--- config.mk ---
export PLATFORM = ihp-sg13g2
export DESIGN_NAME = adder_result_collector
export DESIGN_NICKNAME = d
export VERILOG_FILES = /design/src/rtl/adder_result_collector.sv
export SDC_FILE = /design/constraint.sdc
export NUM_CORES = 1
export LEC_CHECK = 0
export ABC_CLOCK_PERIOD_IN_PS = 2900
export BUFFER_PORTS_ARGS = -buffer_cell sg13g2_buf_4
export CAP_MARGIN = 20
export CORE_UTILIZATION = 60
export DETAILED_ROUTE_END_ITERATION = 10
export GPL_TIMING_DRIVEN = 0
export MAX_ROUTING_LAYER = Metal4
export PLACE_DENSITY_LB_ADDON = 0.12
export SKIP_LAST_GASP = 1
export SLEW_MARGIN = 5
export SYNTH_ARGS = -nofsm -noshare
export SYNTH_HDL_FRONTEND = slang
export SYNTH_SLANG_ARGS = --single-unit
--- constraint.sdc ---
create_clock -name clk -period 2.9 [get_ports clk]
set_input_delay 0.29 -clock clk [delete_from_list [all_inputs] [get_ports clk]]
set_output_delay 0.29 -clock clk [all_outputs]
set_load 0.01 [all_outputs]
--- src/rtl/adder_result_collector.sv ---
// adder_result_collector: FIFO that collects {carry, sum} results from an upstream adder.
// Latency: a result pushed on edge k is visible on out_data/out_valid right after edge k; outputs depend on registers only.
// Backpressure: out_valid/out_ready handshake. When full, a push is accepted only if a pop happens in the same cycle; otherwise it is dropped and ovf is set.
//
// Ports:
//   clk, rst_n           - single clock, asynchronous active-low reset
//   in_valid/in_sum/in_carry - upstream adder result (no backpressure towards the adder)
//   out_valid/out_ready/out_data - head entry {carry, sum}; out_data is zero when empty
//   level                - number of entries held (0..DEPTH)
//   carry_cnt            - saturating count of accepted results with carry=1
//   ovf / ovf_clr        - sticky drop flag and its clear (a drop in the clear cycle wins)
//   out_parity           - XOR of out_data bits; only present when ADDER_RESULT_PARITY_EN is defined
module adder_result_collector #(
  parameter int N     = 4,
  parameter int DEPTH = 4
) (
  input  logic                   clk,
  input  logic                   rst_n,
  input  logic                   in_valid,
  input  logic [N-1:0]           in_sum,
  input  logic                   in_carry,
  output logic                   out_valid,
  input  logic                   out_ready,
  output logic [N:0]             out_data,
  output logic [$clog2(DEPTH):0] level,
  output logic [7:0]             carry_cnt,
  output logic                   ovf,
  input  logic                   ovf_clr
`ifdef ADDER_RESULT_PARITY_EN
  ,
  output logic                   out_parity
`endif
);

  localparam int AW = $clog2(DEPTH);
  localparam logic [AW:0] LVL_ONE = 1;

  logic [N:0]  r_mem [DEPTH];
  logic [AW:0] r_wr_ptr;
  logic [AW:0] r_rd_ptr;
  logic [AW:0] r_level;
  logic [7:0]  r_carry_cnt;
  logic        r_ovf;

  logic w_empty;
  logic w_full;
  logic w_pop;
  logic w_push;
  logic w_drop;

  // Pointers carry one extra wrap bit so full and empty are distinguishable.
  assign w_empty = (r_wr_ptr == r_rd_ptr);
  assign w_full  = (r_wr_ptr[AW] != r_rd_ptr[AW]) &&
                   (r_wr_ptr[AW-1:0] == r_rd_ptr[AW-1:0]);

  assign w_pop  = !w_empty && out_ready;
  // A pop in the same cycle frees the slot, so a full FIFO can still take the push.
  assign w_push = in_valid && (!w_full || w_pop);
  assign w_drop = in_valid && w_full && !w_pop;

  // Storage is not reset; entries are only reachable through the reset pointers.
  always_ff @(posedge clk) begin
    if (w_push) begin
      r_mem[r_wr_ptr[AW-1:0]] <= {in_carry, in_sum};
    end
  end

  always_ff @(posedge clk or negedge rst_n) begin
    if (!rst_n) begin
      r_wr_ptr    <= '0;
      r_rd_ptr    <= '0;
      r_level     <= '0;
      r_carry_cnt <= '0;
      r_ovf       <= 1'b0;
    end else begin
      if (w_push) begin
        r_wr_ptr <= r_wr_ptr + LVL_ONE;
      end
      if (w_pop) begin
        r_rd_ptr <= r_rd_ptr + LVL_ONE;
      end

      case ({w_push, w_pop})
        2'b10:   r_level <= r_level + LVL_ONE;
        2'b01:   r_level <= r_level - LVL_ONE;
        default: r_level <= r_level;
      endcase

      if (w_push && in_carry && (r_carry_cnt != 8'hFF)) begin
        r_carry_cnt <= r_carry_cnt + 8'd1;
      end

      // Set has priority over clear so a drop in the clearing cycle is not lost.
      if (w_drop) begin
        r_ovf <= 1'b1;
      end else if (ovf_clr) begin
        r_ovf <= 1'b0;
      end
    end
  end

  assign out_valid = !w_empty;
  assign out_data  = w_empty ? '0 : r_mem[r_rd_ptr[AW-1:0]];
  assign level     = r_level;
  assign carry_cnt = r_carry_cnt;
  assign ovf       = r_ovf;

`ifdef ADDER_RESULT_PARITY_EN
  assign out_parity = ^out_data;
`endif

endmodule

==> impl_metrics.env, run 1 <==
export IMPL_multi_input_area_um2=1300
export IMPL_holdCritPathClass="input pin to asynchronous set/reset pin"
export IMPL_clk_pin_slew_worst_paths_ps=40
export IMPL_cts_htree_levels=3
export IMPL_grt_setup_unrepaired="no"
export IMPL_r2r_end="carry_cnt[6]"
export IMPL_avgRoutedWirePerCell_um=25.1
export IMPL_coreArea_um2=5310
export IMPL_via_per_inst=5.68
export IMPL_tapCellCount=0
export IMPL_syn_avg_cell_area_um2=24.0
export IMPL_start_kind="flip-flop"
export IMPL_drc_errors=0
export IMPL_cts_inserted_buffers=9
export IMPL_status="finished clean"
export IMPL_critPathMaxFanout=8
export IMPL_arrival_ps=1510
export IMPL_cellLeakagePower_uw=0.109
export IMPL_start_util=0.629
export IMPL_post_route_cells_drive_above_1_share=0.233
export IMPL_area_growth_syn_to_layout_pct=21.4
export IMPL_finalCritPeriodShare=0.619
export IMPL_clk_latency_ps=220
export IMPL_die_x_um=110
export IMPL_grt_pass1_vias=1292
export IMPL_crit_type="flip-flop to output port"
export IMPL_root_buffer="buf_4"
export IMPL_hpwl_um=3830
export IMPL_cts_sinks=38
export IMPL_rr_worst_depth=9
export IMPL_drv_cap=0
export IMPL_place_gp_congestion=0.593
export IMPL_port_buffers=27
export IMPL_first_pass_iters=4
export IMPL_fmaxAchievable_mhz=557
export IMPL_pre_cts_ws_ps=1210
export IMPL_antenna_cells=0
export IMPL_ys_seq_elements=38
export IMPL_slew_violations=0
export IMPL_r2r_slack_ps=1190
export IMPL_io_pins=28
export IMPL_layout_nets=212
export IMPL_finalWorstSetupSlack_ps=1100
export IMPL_antenna_found_initial=0
export IMPL_grt_pass1_wl_um=8410
export IMPL_seqCellArea_um2=1860
export IMPL_ir_drop_mv=4.53
export IMPL_period_minus_slack_ps=1800
export IMPL_fill_cells=213
export IMPL_dr_first_iter_drc_count=55
export IMPL_end_kind="output port"
export IMPL_tightest_slew_ps=341
export IMPL_vias=1148
export IMPL_antenna_left=0
export IMPL_cts_path_max_buffers=2
export IMPL_die_area_um2=12000
export IMPL_crit_path_start="r_rd_ptr[0]"
export IMPL_slew_headroom=0.864
export IMPL_synth_distinct_cells=27
export IMPL_routed_wirelength_um=5070
export IMPL_rows=19
export IMPL_cts_tree="built"
export IMPL_grt_max_degree=9
export IMPL_die_h_um=110
export IMPL_synth_warnings=1
export IMPL_holdBufCountCts=0
export IMPL_cts_resized=0
export IMPL_grt_usage=0.0904
export IMPL_finClkSkew_ps=3.68
export IMPL_finalHoldViolations=0
export IMPL_setup_viol=0
export IMPL_syn_area_um2=3340
export IMPL_ys_seq_area_frac=0.558
export IMPL_synth_cells=139
export IMPL_reg2reg_from="r_rd_ptr[0]"
export IMPL_synth_ff_type="dfrbpq_1"
export IMPL_postCtsSetupRepairBufs=0
export IMPL_drv_fanout=0
export IMPL_required_ps=2610
export IMPL_setup_tns_ps=0
export IMPL_endpoint="out_data[4]"
export IMPL_gr_total_overflow=0
export IMPL_pwr_density_cell_nw_per_um2=551
## power breakdown
| part | switching [uW] | internal [uW] |
|---|---|---|
| Clock | 116 | 116 |
| Combinational | 306 | 529 |
| Sequential | 112 | 1050 |
## area by class of cell
| cell class | count | share of cell area |
|---|---|---|
| clock buffer | 9 | 0.0322 |
| tie | 20 | 0.0358 |
| timing repair buffer | 33 | 0.107 |
| buffer | 9 | 0.0385 |
| multi-input combinational | 88 | 0.320 |
| clock inverter | 2 | 0.00269 |
| inverter | 3 | 0.00403 |
| sequential | 38 | 0.459 |
## per-layer routing
layer	part of all wire	vias up	wire [um]	global-route usage
Metal5	0	-	0	-
Metal4	0.0065	0	33	0
Metal3	0.40	14	2020	0.0912
Metal2	0.59	503	3010	0.180
Metal1	-	631	-	-
## sequential cells by signal (all words and copies together) (netlist names)
name / flops
r_mem: 20
carry_cnt: 8
level: 3
r_rd_ptr: 3
r_wr_ptr: 3
ovf: 1
## critical path, stage by stage, from the launching register on
cell and delay, ps:
dfrbpq_1 190, buf_8 80, buf_1 280, xnor2_1 150, nand3b_1 70, buf_4 100, buf_1 180, and2_1 140
buf_4 90
## synth_stat cells (3+ instances only)
cell,number,share of area
and2_1,10,0.027
nand4_1,5,0.016
inv_1,3,0.0049
mux2_1,22,0.12
nand3_1,5,0.014
nand3b_1,3,0.011
dfrbpq_1,38,0.56
buf_2,3,0.0082
nand2_1,4,0.0087
xor2_1,5,0.022
a22oi_1,3,0.0098
xnor2_1,14,0.061
mux4_1,5,0.057
## cell families after synthesis
| kind of cell | synth area share |
|---|---|
| AOI/OAI and AO/OA | 0.0125 |
| muxes | 0.177 |
| and+or+nand+nor | 0.116 |
| buffers and inverters | 0.0517 |
| DFF | 0.558 |
| xor gates and xnor gates | 0.0827 |
| other | 0.00218 |
## worst min-delay path by stage
stage           startpoint           to  slack (ps)  cells after the start
2_1_floorplan  r_rd_ptr[2]  r_rd_ptr[2]         270                      1
3_3_place_gp      level[2]     level[2]         270                      1
3_5_place_dp      level[2]     level[2]         280                      1
4_1_cts              rst_n  r_rd_ptr[2]         250                      1
5_1_grt              rst_n  r_rd_ptr[1]         240                      1
6_report             rst_n  r_rd_ptr[2]         260                      1
## per-stage QoR
stage	total power [uW]	hold WS, ps	std cells	cell area [um^2]	util
6_report	2230	257	202	4050	0.763
5_1_grt	2350	241	202	4050	0.763
4_1_cts	2250	251	202	4050	0.763
2_1_floorplan	1700	268	158	3470	-
3_3_place_gp	1970	273	185	3870	0.728
3_5_place_dp	2020	284	191	3910	0.737
## cells in the final DEF (no fill, tap or decap), types with 3 or more instances in the layout
cell / instances
a22oi_1: 3
and2_1: 10
buf_1: 7
buf_2: 3
buf_4: 38
dfrbpq_1: 38
inv_1: 5
mux2_1: 22
mux4_1: 5
nand2_1: 4
nand3_1: 5
nand3b_1: 3
nand4_1: 5
tiehi: 20
xnor2_1: 14
xor2_1: 5
Power figures use the tool's default switching activity.
==> run 2: changes to the inputs <==
- ABC_CLOCK_PERIOD_IN_PS: 2900 -> 1550
- CORE_UTILIZATION: 60 -> 51
- clock period: 2.9 -> 1.55 ns (I/O delays scaled with it)
==> impl_metrics.env, run 2 (synthesis results as in run 1) <==
export IMPL_final_core_util=0.639
export IMPL_layout_commonest_cell="buf_4"
export IMPL_pre_cts_ws_ps=-133
export IMPL_pwr_density_cell_nw_per_um2=1030
export IMPL_cts_path_max_buffers=2
export IMPL_crit_type="flip-flop to flip-flop"
export IMPL_start_util=0.524
export IMPL_area_growth_syn_to_layout_pct=21.9
export IMPL_cts_sinks=38
export IMPL_setup_tns_ps=0
export IMPL_slew_violations=0
export IMPL_coreArea_um2=6360
export IMPL_multi_input_area_um2=1300
export IMPL_arrival_ps=1510
export IMPL_cts_htree_levels=3
export IMPL_cpMostUsedCell="buf_8"
export IMPL_crit_path_cell_trace="buf_8 -> buf_4 -> xor2_1 -> nor4_2 -> nor2b_2 -> buf_8 -> buf_1 -> nand4_1 -> mux2_1"
export IMPL_crit_buf_inv=4
export IMPL_end_kind="flip-flop"
export IMPL_status="finished clean"
export IMPL_post_place_cells=191
export IMPL_routed_wirelength_um=5050
export IMPL_rows=21
export IMPL_grt_pass1_vias=1303
export IMPL_grt_max_degree=9
export IMPL_grt_usage=0.0785
export IMPL_cpMaxStageDelayCell="dfrbpq_1"
export IMPL_hpwl_um=3790
export IMPL_cellLeakagePower_uw=0.175
export IMPL_fill_cells=299
export IMPL_cts_tree="built"
export IMPL_finalHoldViolations=0
export IMPL_avgRoutedWirePerCell_um=24.9
export IMPL_io_pins=28
export IMPL_cp_num_cells=9
export IMPL_die_h_um=116
export IMPL_via_per_inst=5.80
export IMPL_root_buffer="buf_4"
export IMPL_fmaxAchievable_mhz=711
export IMPL_drv_cap=0
export IMPL_antenna_found_initial=0
export IMPL_first_pass_iters=4
export IMPL_finClkSkew_ps=5.88
export IMPL_drv_fanout=0
export IMPL_dr_first_iter_drc_count=34
export IMPL_rr_worst_depth=9
export IMPL_antenna_left=0
export IMPL_grt_pass1_wl_um=8270
export IMPL_finalWorstSetupSlack_ps=144
export IMPL_die_x_um=116
export IMPL_finalPower_uw=4190
export IMPL_cts_inserted_buffers=9
export IMPL_antenna_cells=0
export IMPL_clk_latency_ps=230
export IMPL_start_kind="flip-flop"
export IMPL_die_area_um2=13400
export IMPL_tapCellCount=0
export IMPL_critPathMaxFanout=8
export IMPL_clk_pin_slew_worst_paths_ps=40
export IMPL_finalCritPeriodShare=0.907
export IMPL_period_minus_slack_ps=1410
export IMPL_holdBufCountCts=0
export IMPL_holdCritPathClass="input pin to asynchronous set/reset pin"
export IMPL_port_buffers=27
export IMPL_seqCellArea_um2=1860
export IMPL_cp_top_family="buffers and inverters"
export IMPL_vias=1178
export IMPL_gr_total_overflow=0
export IMPL_largest_reg_flops=20
export IMPL_post_route_cells_drive_above_1_share=0.241
export IMPL_tightest_slew_ps=225
export IMPL_required_ps=1660
export IMPL_grt_setup_unrepaired="no"
export IMPL_drc_errors=0
export IMPL_layout_nets=213
export IMPL_slew_headroom=0.910
export IMPL_final_cell_mix="39 x buf_4, 38 x dfrbpq_1, 22 x mux2_1, 20 x tiehi, 14 x xnor2_1"
export IMPL_slowest_delay_ps=190
export IMPL_ir_drop_mv=6.71
export IMPL_layoutNonFillerInstCount=203
export IMPL_place_gp_congestion=0.619
export IMPL_setup_viol=0
run 2: path summary, 6_finish.rpt:
path	startpoint	end	slack, ps
worst min-delay path	rst_n	r_rd_ptr[1]	120
worst max-delay path	r_rd_ptr[0]	carry_cnt[6]	140
min in group clk	in_sum[2]	r_mem[2][2]	130
max in group asynchronous	rst_n	carry_cnt[1]	880
worst max register to register	r_rd_ptr[0]	carry_cnt[6]	140
worst min register to register	level[2]	level[2]	290
run 2: repair_timing:
| action | in CTS | in global routing |
|---|---|---|
| endpoints found under the setup margin | 20 | 7 |
| cloned | 0 | 0 |
| pin swaps | 1 | 0 |
| setup buffers | 0 | 1 |
| resized for setup | 2 | 1 |
| hold endpoints to repair | 0 | 0 |
run 2: metal layers:
metal | GRT usage | wire length, um | vias up
Metal5 | - | 0 | -
Metal4 | 0 | 38 | 0
Metal3 | 0.0838 | 2050 | 13
Metal2 | 0.150 | 2960 | 534
Metal1 | - | - | 631
run 2: cell type report:
class / count / share of cell area
multi-input cells: 88 / 0.318
clock inverters: 2 / 0.00268
tie cells: 20 / 0.0357
clock buffers: 9 / 0.0321
inverters: 3 / 0.00401
plain buffers: 9 / 0.0384
repair buffers: 34 / 0.111
flip-flops and latches: 38 / 0.458
run 2: stage by stage:
stage                     hold WS, ps  area, um^2
after floorplan                   252        3470
after global placement            275        3870
after detailed placement          281        3910
after CTS                         114        4060
after global routing              103        4070
final                             119        4070
run 2: where the power goes:
group	switching [uW]	internal, uW
Combinational	577	1000
Sequential	209	1970
Clock	215	216
==> run 3: changes to the inputs <==
- CORE_UTILIZATION: 51 -> 52
- CTS_BUF_LIST: unset -> sg13g2_buf_4
- RECOVER_POWER: unset -> 100
==> impl_metrics.env, run 3 (synthesis results as in run 1) <==
export IMPL_cts_sinks=38
export IMPL_ir_drop_mv=6.85
export IMPL_cts_inserted_buffers=9
export IMPL_cts_path_max_buffers=2
export IMPL_required_ps=1650
export IMPL_die_h_um=115
export IMPL_post_place_cells=191
export IMPL_fill_cells=297
export IMPL_final_core_util=0.666
export IMPL_die_x_um=115
export IMPL_finalInstanceArea_um2=4010
export IMPL_slowest_delay_ps=190
export IMPL_place_gp_congestion=0.626
export IMPL_drc_errors=0
export IMPL_avgRoutedWirePerCell_um=24.6
export IMPL_grt_max_degree=9
export IMPL_clk_latency_ps=220
export IMPL_port_buffers=27
export IMPL_finalHoldViolations=0
export IMPL_grt_usage=0.0792
export IMPL_clkPwrFrac=0.105
export IMPL_finClkSkew_ps=2.96
export IMPL_setup_viol=0
export IMPL_pwr_density_cell_nw_per_um2=1030
export IMPL_routed_wirelength_um=4990
export IMPL_hpwl_um=3840
export IMPL_slew_violations=0
export IMPL_tightest_slew_ps=231
export IMPL_antenna_found_initial=0
export IMPL_layoutNonFillerInstCount=203
export IMPL_cts_tree="built"
export IMPL_drv_fanout=0
export IMPL_critPathMaxFanout=8
export IMPL_p_sw_frac=0.236
export IMPL_rows=20
export IMPL_crit_path_start="r_rd_ptr[0]"
export IMPL_period_minus_slack_ps=1420
export IMPL_p_switching_uw=973
export IMPL_placed_area_um2=3910
export IMPL_crit_type="flip-flop to flip-flop"
export IMPL_area_growth_syn_to_layout_pct=20.3
export IMPL_via_per_inst=5.49
export IMPL_fmaxAchievable_mhz=705
export IMPL_p_int_uw=3150
export IMPL_drv_cap=0
export IMPL_grt_pass1_vias=1260
export IMPL_post_route_cells_drive_above_1_share=0.153
export IMPL_arrival_ps=1520
export IMPL_reg2reg_from="r_rd_ptr[0]"
export IMPL_cellLeakagePower_uw=0.149
export IMPL_crit_path_cell_trace="buf_8 -> buf_4 -> xor2_1 -> nor4_1 -> nor2b_2 -> buf_1 -> buf_2 -> nand4_1 -> mux2_1"
export IMPL_finalCritPeriodShare=0.915
export IMPL_coreArea_um2=6020
export IMPL_holdBufCountCts=0
export IMPL_root_buffer="buf_4"
export IMPL_start_kind="flip-flop"
export IMPL_gr_total_overflow=0
export IMPL_worstHoldStart="in_sum[2]"
export IMPL_setup_tns_ps=0
export IMPL_cp_top_family="buffers and inverters"
export IMPL_holdCritPathClass="input pin to flip-flop"
export IMPL_grt_pass1_wl_um=8050
export IMPL_p_seq_frac=0.527
export IMPL_layout_nets=213
export IMPL_first_pass_iters=4
export IMPL_antenna_left=0
export IMPL_io_pins=28
export IMPL_power_frac_comb=0.369
export IMPL_cpMaxStageDelayCell="dfrbpq_1"
export IMPL_die_area_um2=13200
export IMPL_start_util=0.554
export IMPL_grt_setup_unrepaired="no"
export IMPL_tapCellCount=0
export IMPL_largest_reg_flops=20
export IMPL_dr_first_iter_drc_count=24
export IMPL_end_kind="flip-flop"
export IMPL_crit_buf_inv=4
export IMPL_vias=1115
export IMPL_cts_htree_levels=3
export IMPL_clk_pin_slew_worst_paths_ps=40
export IMPL_antenna_cells=0
export IMPL_layout_commonest_cell="dfrbpq_1"
export IMPL_slew_headroom=0.908
export IMPL_final_cell_mix="38 x dfrbpq_1, 25 x buf_4, 22 x mux2_1, 20 x tiehi, 14 x xnor2_1"
export IMPL_status="finished clean"
-- run 3: cell count changes in the layout (fill, tap and decap cells not counted), sizes merged --
| cell | previous run | this run |
|---|---|---|
| buf | 52 | 41 |
| dlygate4sd2 | 0 | 11 |
-- run 3: worst reg2reg max path, stage by stage, from the launching register on --
cell	delay, ps
dfrbpq_1	190
buf_8	80
buf_4	140
xor2_1	140
nor4_1	80
nor2b_2	110
buf_1	120
buf_2	130
nand4_1	150
mux2_1	160
-- run 3: area by class of cell --
| cell class | instances | area [um^2] | share of cell area |
|---|---|---|---|
| clock buffers | 9 | 131 | 0.0325 |
| inverters | 3 | 16.3 | 0.00407 |
| plain buffers | 9 | 136 | 0.0339 |
| multi-input cells | 88 | 1280 | 0.319 |
| clock inverters | 2 | 10.9 | 0.00271 |
| flip-flops and latches | 38 | 1860 | 0.464 |
| tie cells | 20 | 145 | 0.0362 |
| repair buffers | 34 | 432 | 0.108 |
-- run 3: power groups by stage --
stage	clock, uW	sequential, uW	combinational, uW
detailed placement	0	2200	1580
finish	431	2170	1520
global placement	0	2170	1520
global route	485	2210	1640
CTS	447	2190	1600
floorplan	0	2160	1020
-- run 3: path summary, 6_finish.rpt --
path	to	depth (start not counted)	slack (ps)
max reg2reg	carry_cnt[6]	9	130
min in group asynchronous	r_rd_ptr[2]	1	180
max in group asynchronous	carry_cnt[2]	3	830
min reg2reg	level[2]	1	280
min	r_mem[2][2]	2	140
max	carry_cnt[6]	9	130
-- run 3: per-layer routing --
metal	routed length, um	part of all wire	track usage
Metal4	57	0.011	0
Metal2	2980	0.60	0.155
Metal5	0	0	-
Metal3	1950	0.39	0.0818
-- run 3: stage by stage --
stage	hold WS, ps	power (uW)	setup WS (ps)
after floorplan	252	3180	436
after global placement	273	3690	323
after detailed placement	276	3780	-150
after CTS	118	4230	43.0
after global routing	116	4340	21.2
final	136	4120	133
-- run 3: what timing repair did --
| action | CTS | global route |
|---|---|---|
| setup endpoints to repair | 16 | 7 |
| resized for setup | 2 | 2 |
| pin swaps | 1 | 0 |
| setup buffers | 1 | 0 |
